## config.mk

```make
export PLATFORM = ihp-sg13g2
export DESIGN_NAME = uart_rx_cfg
export DESIGN_NICKNAME = d
export VERILOG_FILES = /design/src/rtl/uart_rx_cfg.sv
export SDC_FILE = /design/constraint.sdc
export NUM_CORES = 1
export LEC_CHECK = 0
export BUFFER_PORTS_ARGS = -buffer_cell sg13g2_buf_2
export CAP_MARGIN = 25
export CORE_MARGIN = 24
export CORE_UTILIZATION = 53
export DETAILED_ROUTE_END_ITERATION = 10
export PLACE_DENSITY = 0.77
export SYNTH_ARGS = -nofsm -noshare
export SYNTH_HDL_FRONTEND = slang
export SYNTH_SLANG_ARGS = --single-unit
```

## constraint.sdc

```tcl
create_clock -name clk -period 1 [get_ports clk]
set_input_delay 0.05 -clock clk [delete_from_list [all_inputs] [get_ports clk]]
set_output_delay 0.05 -clock clk [all_outputs]
set_load 0.005 [all_outputs]
```

## src/rtl/uart_rx_cfg.sv

```systemverilog
// Runtime-configurable UART receiver: 5..DBIT_MAX data bits, optional parity, 1/2 stop bits,
// 3-sample majority voting, false-start rejection, break/overrun detection and valid/ack handshake.
module uart_rx_cfg #(
    parameter int unsigned DBIT_MAX    = 9,
    parameter int unsigned OVERSAMPLE  = 16,
    parameter int unsigned SYNC_STAGES = 2
) (
    input  logic                clk,
    input  logic                reset,
    input  logic                rx,
    input  logic                s_tick,
    input  logic [3:0]          cfg_dbits,
    input  logic [1:0]          cfg_parity,
    input  logic                cfg_stop2,
    input  logic                rx_ack,
    output logic                rx_done_tick,
    output logic                rx_valid,
    output logic [DBIT_MAX-1:0] dout,
    output logic                parity_err,
    output logic                frame_err,
    output logic                break_det,
    output logic                overrun
);
    localparam int unsigned   SW       = $clog2(OVERSAMPLE);
    localparam int unsigned   H        = OVERSAMPLE / 2;
    localparam logic [SW-1:0] S_V0     = SW'(H - 1);
    localparam logic [SW-1:0] S_V1     = SW'(H);
    localparam logic [SW-1:0] S_DEC    = SW'(H + 1);
    localparam logic [SW-1:0] S_LAST   = SW'(OVERSAMPLE - 1);
    localparam logic [3:0]    DB_MIN   = 4'd5;
    localparam logic [3:0]    DB_MAX   = 4'(DBIT_MAX);
    localparam logic [1:0]    PAR_EVEN = 2'b01;
    localparam logic [1:0]    PAR_ODD  = 2'b10;

    typedef enum logic [2:0] {IDLE, START, DATA, PARITY, STOP, BREAK_WAIT} state_t;

    state_t                 state_q, state_d;
    logic [SYNC_STAGES-1:0] sync_q;
    logic                   rxs;
    logic [SW-1:0]          s_q, s_d;
    logic [3:0]             n_q, n_d;
    logic [3:0]             dbits_q, dbits_d;
    logic [1:0]             par_q, par_d;
    logic                   stop2_q, stop2_d;
    logic                   stop_idx_q, stop_idx_d;
    logic                   v0_q, v0_d, v1_q, v1_d;
    logic [DBIT_MAX-1:0]    data_q, data_d;
    logic                   pbit_q, pbit_d;
    logic                   perr_q, perr_d;
    logic                   ferr_q, ferr_d;
    logic                   stop0_q, stop0_d;

    logic                   done_d, valid_d, pe_d, fe_d, bk_d, ovr_d;
    logic [DBIT_MAX-1:0]    dout_d;

    logic [3:0]             dbits_clamp_c;
    logic                   maj_c, par_en_c, exp_par_c, last_stop_c, brk_c, ferr_c, complete_c;

    assign rxs           = sync_q[SYNC_STAGES-1];
    assign dbits_clamp_c = (cfg_dbits < DB_MIN) ? DB_MIN : (cfg_dbits > DB_MAX) ? DB_MAX : cfg_dbits;
    assign maj_c         = (v0_q & v1_q) | (v0_q & rxs) | (v1_q & rxs);
    assign par_en_c      = (par_q == PAR_EVEN) || (par_q == PAR_ODD);
    assign exp_par_c     = (par_q == PAR_EVEN) ? ^data_q : ~^data_q;
    assign last_stop_c   = !stop2_q || stop_idx_q;
    assign ferr_c        = ferr_q | !maj_c;
    // A break is a frame with no mark anywhere: zero data, zero parity and zero stop samples.
    assign brk_c         = (data_q == '0) && (!par_en_c || !pbit_q) && !maj_c && (!stop2_q || stop0_q);

    always_ff @(posedge clk or negedge reset) begin
        if (!reset) begin
            state_q      <= IDLE;
            sync_q       <= '1;
            s_q          <= '0;
            n_q          <= '0;
            dbits_q      <= '0;
            par_q        <= '0;
            stop2_q      <= 1'b0;
            stop_idx_q   <= 1'b0;
            v0_q         <= 1'b0;
            v1_q         <= 1'b0;
            data_q       <= '0;
            pbit_q       <= 1'b0;
            perr_q       <= 1'b0;
            ferr_q       <= 1'b0;
            stop0_q      <= 1'b0;
            rx_done_tick <= 1'b0;
            rx_valid     <= 1'b0;
            dout         <= '0;
            parity_err   <= 1'b0;
            frame_err    <= 1'b0;
            break_det    <= 1'b0;
            overrun      <= 1'b0;
        end else begin
            state_q      <= state_d;
            sync_q       <= {sync_q[SYNC_STAGES-2:0], rx};
            s_q          <= s_d;
            n_q          <= n_d;
            dbits_q      <= dbits_d;
            par_q        <= par_d;
            stop2_q      <= stop2_d;
            stop_idx_q   <= stop_idx_d;
            v0_q         <= v0_d;
            v1_q         <= v1_d;
            data_q       <= data_d;
            pbit_q       <= pbit_d;
            perr_q       <= perr_d;
            ferr_q       <= ferr_d;
            stop0_q      <= stop0_d;
            rx_done_tick <= done_d;
            rx_valid     <= valid_d;
            dout         <= dout_d;
            parity_err   <= pe_d;
            frame_err    <= fe_d;
            break_det    <= bk_d;
            overrun      <= ovr_d;
        end
    end

    always_comb begin
        state_d    = state_q;
        s_d        = s_q;
        n_d        = n_q;
        dbits_d    = dbits_q;
        par_d      = par_q;
        stop2_d    = stop2_q;
        stop_idx_d = stop_idx_q;
        v0_d       = v0_q;
        v1_d       = v1_q;
        data_d     = data_q;
        pbit_d     = pbit_q;
        perr_d     = perr_q;
        ferr_d     = ferr_q;
        stop0_d    = stop0_q;
        complete_c = 1'b0;

        // Bit-time counter and vote capture run only inside a frame.
        if (s_tick && (state_q inside {START, DATA, PARITY, STOP})) begin
            s_d = (s_q == S_LAST) ? '0 : s_q + SW'(1);
            if (s_q == S_V0) v0_d = rxs;
            if (s_q == S_V1) v1_d = rxs;
        end

        case (state_q)
            IDLE: begin
                if (!rxs) begin
                    state_d    = START;
                    s_d        = '0;
                    dbits_d    = dbits_clamp_c;
                    par_d      = cfg_parity;
                    stop2_d    = cfg_stop2;
                    stop_idx_d = 1'b0;
                    data_d     = '0;
                    pbit_d     = 1'b0;
                    perr_d     = 1'b0;
                    ferr_d     = 1'b0;
                    stop0_d    = 1'b0;
                end
            end
            START: begin
                if (s_tick) begin
                    if (s_q == S_DEC && maj_c) begin
                        state_d = IDLE;
                    end else if (s_q == S_LAST) begin
                        state_d = DATA;
                        n_d     = '0;
                    end
                end
            end
            DATA: begin
                if (s_tick) begin
                    if (s_q == S_DEC) begin
                        for (int unsigned i = 0; i < DBIT_MAX; i++) begin
                            if (n_q == 4'(i)) data_d[i] = maj_c;
                        end
                    end
                    if (s_q == S_LAST) begin
                        if (n_q == dbits_q - 4'd1) begin
                            state_d    = par_en_c ? PARITY : STOP;
                            stop_idx_d = 1'b0;
                        end else begin
                            n_d = n_q + 4'd1;
                        end
                    end
                end
            end
            PARITY: begin
                if (s_tick) begin
                    if (s_q == S_DEC) begin
                        pbit_d = maj_c;
                        perr_d = (maj_c != exp_par_c);
                    end
                    if (s_q == S_LAST) begin
                        state_d    = STOP;
                        stop_idx_d = 1'b0;
                    end
                end
            end
            STOP: begin
                if (s_tick) begin
                    if (s_q == S_DEC) begin
                        if (last_stop_c) begin
                            complete_c = 1'b1;
                            state_d    = brk_c ? BREAK_WAIT : IDLE;
                        end else begin
                            ferr_d  = ferr_c;
                            stop0_d = !maj_c;
                        end
                    end else if (s_q == S_LAST && !last_stop_c) begin
                        state_d    = STOP;
                        stop_idx_d = 1'b1;
                    end
                end
            end
            BREAK_WAIT: begin
                if (rxs) state_d = IDLE;
            end
            default: state_d = IDLE;
        endcase

        done_d  = complete_c;
        valid_d = rx_valid;
        ovr_d   = overrun;
        dout_d  = dout;
        pe_d    = parity_err;
        fe_d    = frame_err;
        bk_d    = break_det;
        // Completion beats a coincident ack; the ack then only consumes the overrun condition.
        if (complete_c) begin
            dout_d  = data_q;
            pe_d    = perr_q;
            fe_d    = ferr_c;
            bk_d    = brk_c;
            valid_d = 1'b1;
            if (rx_valid) ovr_d = !rx_ack;
        end else if (rx_ack && rx_valid) begin
            valid_d = 1'b0;
            ovr_d   = 1'b0;
        end
    end
endmodule

```

==> results.md, run 1 <==
* WS Path Type: reg -> reg
* First-pass GRT wire length at between 15000 and 20000 um
* FF+latch count, synth at 51
* Clock Latency Late Sink at 0.24 ns
* Share of the core filled with cells at ~73%
* Final hold vios at 0
* Synth area leader: dfrbpq_1
* Startpoint type of the worst setup path: register
* Mean Syn Cell Area at 17.3 um2
* Routed WL at about 10000 um
* Slowest cell on the critical path: dfrbpq_2
* Sw Ratio at roughly a quarter
* CTS clk-pin slew, worst paths at roughly 0.050 ns
* Routability cong. at ~0.53
* Clock skew at about 0.010 ns
* Actual slew at the worst max-slew pin at ~0.22 ns
* Post-route cell area at approximately 6700 um2
* Routed WL per cell at approximately 22 um
* Comb power frac at a little over a third
* Post-synthesis mux area share at 7.59%
* Clock root buffer: buf_4
* Hold Path Sink: dbits_q[1]
* Max Clk Rate at ~840 MHz
* Multi-input gate area at 2390 um2
* Routed Antenna Nets at 0
* Die area at about 21000 um2
* Crit path DAT at approximately 1.3 ns
* Crit-path max cell delay at around 0.2 ns
* Total gr overflow at 0
* XOR/XNOR Fraction of Synth Area at between 4 and 5%
* VDD IR max at ~15 mV
* Status: finished, violations left
* Post-Synthesis Cells at 290
* Fraction of the mapped netlist area in compound gates at between 10% and 20%
* Post-synthesis sequential area ratio at 49.7%
* Cell internal pwr at just under 5 mW
* Vias per cell at between 5 and 6
* Clk buf depth at 2
* Reg2reg end: state_q[1]
* Crit path time final at ~1.2 ns
* Initial antenna violation count at 0
* Slack of the critical path at -0.194 ns
* Synthesized Nets at 302
* PwrDens at 991 nW/um2
* Top-count cell post-synth: dfrbpq_1
* Crit Path Max Fanout at 3
* Share of the synthesized area in the top cell type at 49.7%
* Die width at about 150 um
* Antenna fix cells at 0
* Area after DPL at roughly 5900 um2
* Crit-path cells: xnor2_1 -> nor4_1 -> a221oi_1 -> o21ai_1 -> nand3_1 -> mux2_1
* Lkg Pwr at roughly 210 nW
* Vias in the first global route at 2622
* Hold_ws at 0.0130 ns
* Failing checks: negative setup slack
* Max Cap Viol at 0
* Post-DP HPWL at ~7400 um
* HP Start: cfg_dbits[2]
* Commonest cells in the netlist: dfrbpq_1, o21ai_1, nand2_1, a21oi_1, mux2_1
* Largest net degree at the start of global routing at 9
* Cells on worst reg2reg path at 6
* Cts bufs inserted at 9
* Most used flip-flop cell after synthesis: dfrbpq_1
* # rows at 25
* Worst path bufs/invs at 0
* Reg-to-reg setup timing slack at -0.19 ns
* N_taps at 0
* Reg area at between 2000 and 3000 um2
* WP data required at roughly 1.1 ns
* IO Pins at 27
* I/O Buffers at 26
* Clock power share at approximately 12%
* Synth warn at 1
* Reg power frac at between 50% and 60%
* Worst slew margin at between 90% and 100%
* Critical path origin: n_q[3]
* Drt drc at 0
* Switching pwr at ~1.8 mW
* Starting density of the core at ~55%
* Nets at roughly 470
* Gr usage total at under 10%
* Worst r2r src: n_q[3]
* Number of H-tree levels at 3
* Vias at approximately 2700
* Hold depth at 3
* Delay-heaviest family, CP: simple AND/OR/NAND/NOR gates
* Worst Hold Class: in -> reg
* Drt first-iter violations at between 200 and 250
* Critical path depth in cells at 6
* RSZ-0062 raised after global routing: yes
* Share of layout cells above drive strength 1 at between 20 and 25%
* Largest cells by area after synthesis: dfrbpq_1, mux2_1, o21ai_1, xnor2_1, a21oi_1
* Critical Path End Type: register
* Max-fanout violation count at 0
* Setup violations, final at 40
* CTS tree: built
* Synthesized cell area at approximately 5000 um2
* Distinct cells, synth at 32
* Synthesis-to-finish area growth at 32.8%
* Main combinational cell family by area after synthesis: simple AND/OR/NAND/NOR gates
* Core area at 9160 um2
* Simple-Gate Fraction of Synth Area at a little under a fifth
* Sinks on Clock Net at around 50
* Vert. Die Dim at 145 um
* Fin. max-slew vios at 0
* Fillcell total at between 400 and 500
* Final cycle utilization of the critical path at 119%
* DRT Pass-1 Iters at 4
==> state kept, by name, summed over array words and instances (netlist names), 2 cells and up <==
signal / cells
state_q: 3
data_q: 9
s_q: 4
dout: 9
dbits_q: 4
par_q: 2
sync_q: 2
n_q: 4
==> power by group through the flow <==
stage          Combinational, mW  Clock [mW]  Sequential, mW
2_1_floorplan               1.28           0            3.37
5_1_grt                     2.62       0.917            3.42
3_5_place_dp                1.90           0            3.41
4_1_cts                     2.06       0.833            3.38
3_3_place_gp                1.85           0            3.39
6_report                    2.39       0.823            3.40
==> cells in the final DEF, fill, tap and decap left out, types with 3 or more instances in the layout <==
cell type / netlist / final
nor2b_1: 10 / 7
xnor2_1: 14 / 14
buf_8: 6 / 8
nor3_1: 5 / 3
a22oi_1: 6 / 6
nand2_2: 0 / 5
nor4_2: 1 / 3
inv_1: 9 / 12
nor2b_2: 1 / 4
mux2_1: 21 / 21
xor2_1: 3 / 3
a21oi_1: 22 / 18
o21ai_1: 40 / 40
nor2_1: 16 / 13
dfrbpq_1: 51 / 39
buf_4: 2 / 15
dlygate4sd3_1: 0 / 7
or2_1: 5 / 5
nand3_1: 10 / 10
nor2_2: 2 / 5
and2_1: 5 / 5
nand4_1: 4 / 4
buf_1: 2 / 101
nand2_1: 27 / 22
dfrbpq_2: 0 / 12
a21oi_2: 1 / 5
buf_2: 2 / 46
a21o_1: 3 / 3
nand2b_1: 11 / 8
nand2b_2: 0 / 3
==> worst max-delay path by stage <==
stage                       to  slack (ns)
floorplan                 v0_q       -0.08
global placement    state_q[1]       -0.10
detailed placement  state_q[2]       -0.18
CTS                 state_q[2]       -0.19
global route        state_q[1]       -0.32
finish              state_q[1]       -0.19
==> routing by layer <==
metal | up-vias | wire length [um] | global-route usage, %
Metal1 | 1392 | - | -
Metal2 | 1194 | 5580 | 17.5
Metal3 | 105 | 3890 | 8.99
Metal4 | 2 | 643 | 0.344
Metal5 | - | 6 | 0
==> logic make-up after synthesis <==
kind of cell / count (synthesis)
compound gates: 73
simple gates: 107
flops: 51
xor+xnor: 17
buf+inv: 21
mux: 21
==> area by class of cell <==
class	instances	share of cell area (%)
clock inverters	5	0.408
clock buffers	11	2.18
repair buffers	166	22.9
multi-input cells	218	35.8
inverters	9	1.01
flip-flops and latches	51	37.8
==> worst min-delay path, cell delays in order <==
cell and delay (ns):
buf_2 0.06, nand3b_1 0.05, o21ai_1 0.05
==> stage by stage <==
| stage | power (mW) | std cells | setup slack, ns | TNS, ns |
|---|---|---|---|---|
| 2_1_floorplan | 4.65 | 290 | -0.0808 | -1.03 |
| 3_3_place_gp | 5.24 | 407 | -0.104 | -2.44 |
| 3_5_place_dp | 5.32 | 407 | -0.180 | -3.12 |
| 4_1_cts | 6.27 | 446 | -0.187 | -2.63 |
| 5_1_grt | 6.97 | 460 | -0.319 | -8.67 |
| 6_report | 6.61 | 460 | -0.194 | -4.98 |
==> timing repair <==
item / 4_1_cts / 5_1_grt
endpoints found under the hold margin: 7 / 1
cloned: 0 / 0
hold buffers: 6 / 1
resized for setup: 29 / 27
setup buffers: 17 / 15
pin swaps: 16 / 22
setup endpoints to repair: 41 / 48
(Power assumes the default switching activity.)
==> run 2, diff against run 1 <==
- ABC_AREA: not set -> 1
==> results.md, run 2 <==
* Status: finished, violations left (unchanged)
* Failing checks: negative setup slack (unchanged)
* Crit path DAT at 1.22 ns (was 1.31 ns)
* Gr usage total at 6.40% (was 6.45%)
* Vias in the first global route at 2669 (was 2622)
* Largest net degree at the start of global routing at 9 (unchanged)
* Crit path time final at 1.11 ns (was 1.19 ns)
* IO Pins at 27 (unchanged)
* Crit-path max cell delay at 0.20 ns (about the same)
* Cts bufs inserted at 9 (unchanged)
* CTS tree: built (unchanged)
* Actual slew at the worst max-slew pin at 0.234 ns (was 0.223 ns)
* Post-synthesis sequential area ratio at 48.9% (was 49.7%)
* DRT Pass-1 Iters at 4 (unchanged)
* Area after DPL at 5960 um2 (was 5930 um2)
* Top flop regs: data_q: 9 flops, dout: 9 flops (unchanged)
* WS Path Type: reg -> reg (unchanged)
* Share of the core filled with cells at 73.0% (was 72.8%)
* Synthesized cell area at 5110 um2 (was 5020 um2)
* VDD IR max at 14.6 mV (was 14.7 mV)
* Nets at 517 (was 467)
* Synthesized Nets at 366 (was 302)
* Routed Antenna Nets at 0 (unchanged)
* Synthesis-to-finish area growth at 32.1% (was 32.8%)
* Metal2 WL at 5400 um (was 5580 um)
* Vias per cell at 5.29 (was 5.85)
* Starting density of the core at 55.2% (was 54.8%)
* Final Non-Filler Cells at 508 (was 460)
* Initial antenna violation count at 0 (unchanged)
* Clock skew at 0.00819 ns (was 0.0100 ns)
* Vias at 2687 (was 2693)
* Vert. Die Dim at 146 um (was 145 um)
* Total gr overflow at 0 (unchanged)
* WL Metal4 at 366 um (was 643 um)
* CTS clk-pin slew, worst paths at 0.05 ns (about the same)
* Sinks on Clock Net at 51 (unchanged)
* FF+latch count, synth at 51 (unchanged)
* Clock Latency Late Sink at 0.23 ns (was 0.24 ns)
* Largest cells by area after synthesis: dfrbpq_1, nand2_1, o21ai_1, nor2_1, xnor2_1 (was dfrbpq_1, mux2_1, o21ai_1, xnor2_1, a21oi_1)
* Critical Path End Type: register (unchanged)
* Drt drc at 0 (unchanged)
* Crit Path Max Fanout at 5 (was 3)
* Delay-heaviest family, CP: buffers and inverters (was simple AND/OR/NAND/NOR gates)
* Most used flip-flop cell after synthesis: dfrbpq_1 (unchanged)
* First-pass GRT wire length at 15800 um (was 15900 um)
* Slowest cell on the critical path: dfrbpq_2 (unchanged)
* Number of H-tree levels at 3 (unchanged)
* Worst slew margin at 90.7% (was 91.1%)
* Die area at 21400 um2 (was 21100 um2)
* Core area at 9250 um2 (was 9160 um2)
* Most frequent cells in the layout: buf_1, nand2_1, dfrbpq_1 (was buf_1, buf_2, o21ai_1)
* Max Cap Viol at 0 (unchanged)
* Post-DP HPWL at 7200 um (was 7420 um)
* PwrDens at 1160 nW/um2 (was 991 nW/um2)
* Antenna fix cells at 0 (unchanged)
* Die width at 146 um (was 145 um)
* N_taps at 0 (unchanged)
* Cell total after placement at 455 (was 407)
* Max Clk Rate at 899 MHz (was 838 MHz)
* Clk buf depth at 2 (unchanged)
* # rows at 25 (unchanged)
* Share of the synthesized area in the top cell type at 48.9% (was 49.7%)
* I/O Buffers at 26 (unchanged)
* RSZ-0062 raised after global routing: yes (unchanged)
* Drt first-iter violations at 176 (was 241)
* Final cycle utilization of the critical path at 111% (was 119%)
* Commonest cells in the netlist: nand2_1, dfrbpq_1, nor2_1, inv_1, o21ai_1 (was dfrbpq_1, o21ai_1, nand2_1, a21oi_1, mux2_1)
* Synth area leader: dfrbpq_1 (unchanged)
* Fin. max-slew vios at 0 (unchanged)
* Post-route cell area at 6750 um2 (was 6670 um2)
* Mean Syn Cell Area at 14.4 um2 (was 17.3 um2)
* Commonest non-fill, non-tap cell in the layout: buf_1 (unchanged)
* Share of layout cells above drive strength 1 at 28.1% (was 24.3%)
* WP data required at 1.11 ns (was 1.12 ns)
* Metal3 wire length at 3930 um (was 3890 um)
* Lkg Pwr at 201 nW (was 205 nW)
* Routability cong. at 0.509 (was 0.525)
* Clock root buffer: buf_4 (unchanged)
* Synth warn at 1 (unchanged)
* Crit-path cells: nor2_2 -> buf_1 -> nand2_2 -> o21ai_1 -> buf_2 -> buf_2 -> nor3_2 -> nand3_1 -> o21ai_1 (was xnor2_1 -> nor4_1 -> a221oi_1 -> o21ai_1 -> nand3_1 -> mux2_1)
* Worst Hold Class: in -> reg (unchanged)
* Hold_ws at 0.0270 ns (was 0.0130 ns)
* Final hold vios at 0 (unchanged)
* Distinct cells, synth at 26 (was 32)
* Routed WL per cell at 19.1 um (was 22.0 um)
* Top-count cell post-synth: nand2_1 (was dfrbpq_1)
* Startpoint type of the worst setup path: register (unchanged)
* Slack of the critical path at -0.113 ns (was -0.194 ns)
* Worst path bufs/invs at 3 (was 0)
* Post-Synthesis Cells at 354 (was 290)
* Routed WL at 9720 um (was 10100 um)
* Max-fanout violation count at 0 (unchanged)
* Setup violations, final at 45 (was 40)
## run 2: changes by cell type after synthesis, moves of 5 or more
cell,previous run,this run
nand2b_1,11,6
o21ai_1,40,35
nand2_1,27,84
inv_1,9,37
buf_8,6,1
nor2_1,16,38
mux2_1,21,3
a22oi_1,6,0
## run 2: cells by family after synthesis
kind of cell / Yosys count / synth area share (%)
compound gates: 59 / 10.7
xor+xnor: 19 / 5.40
buf+inv: 44 / 5.50
flops: 51 / 48.9
mux: 3 / 1.06
simple gates: 178 / 28.5
## run 2: metal layers
layer	global-route usage (%)	share of wire (%)
Metal3	9.68	40
Metal4	0.213	3.8
Metal2	16.5	56
Metal5	0	0.24
## run 2: final timing paths
| path | start | end | slack (ns) | cells past startpoint |
|---|---|---|---|---|
| worst max-delay path | state_q[0] | ferr_q | -0.11 | 9 |
| max in group asynchronous | reset | v1_q | 0.62 | 2 |
| min in group asynchronous | reset | dbits_q[1] | 0.07 | 1 |
| worst min-delay path | cfg_dbits[0] | dbits_q[0] | 0.03 | 3 |
| worst min register to register | sync_q[0] | sync_q[1] | 0.20 | 0 |
| worst max register to register | state_q[0] | ferr_q | -0.11 | 9 |
## run 2: layout make-up
cell class	instances	area, um2
clock inverters	5	27.2
multi-input cells	259	2570
clock buffers	9	131
flip-flops and latches	51	2510
repair buffers	145	1290
fillers	438	2500
inverters	39	229
## run 2: repair_timing
action,4_1_cts,5_1_grt
resized for setup,54,27
pin swaps,22,21
hold buffers,5,0
setup buffers,28,8
endpoints found under the hold margin,6,0
endpoints found under the setup margin,46,48
## run 2: stage by stage
step | TNS (ns) | worst slack [ns] | total power [mW]
floorplan | -0.00236 | -0.00157 | 5.58
global placement | -1.83 | -0.124 | 6.41
detailed placement | -3.09 | -0.147 | 6.51
CTS | -0.880 | -0.0415 | 7.68
global route | -5.99 | -0.200 | 8.33
finish | -2.42 | -0.113 | 7.83
## run 2: worst min-delay path, cell delays in order
cell and delay [ns]:
buf_2 0.06, nand2_1 0.04, nand3_1 0.07
## run 2: power breakdown
group / switching (mW) / internal [mW]
clock: 0.428 / 0.347
sequential: 0.254 / 3.57
combinational: 1.74 / 1.49
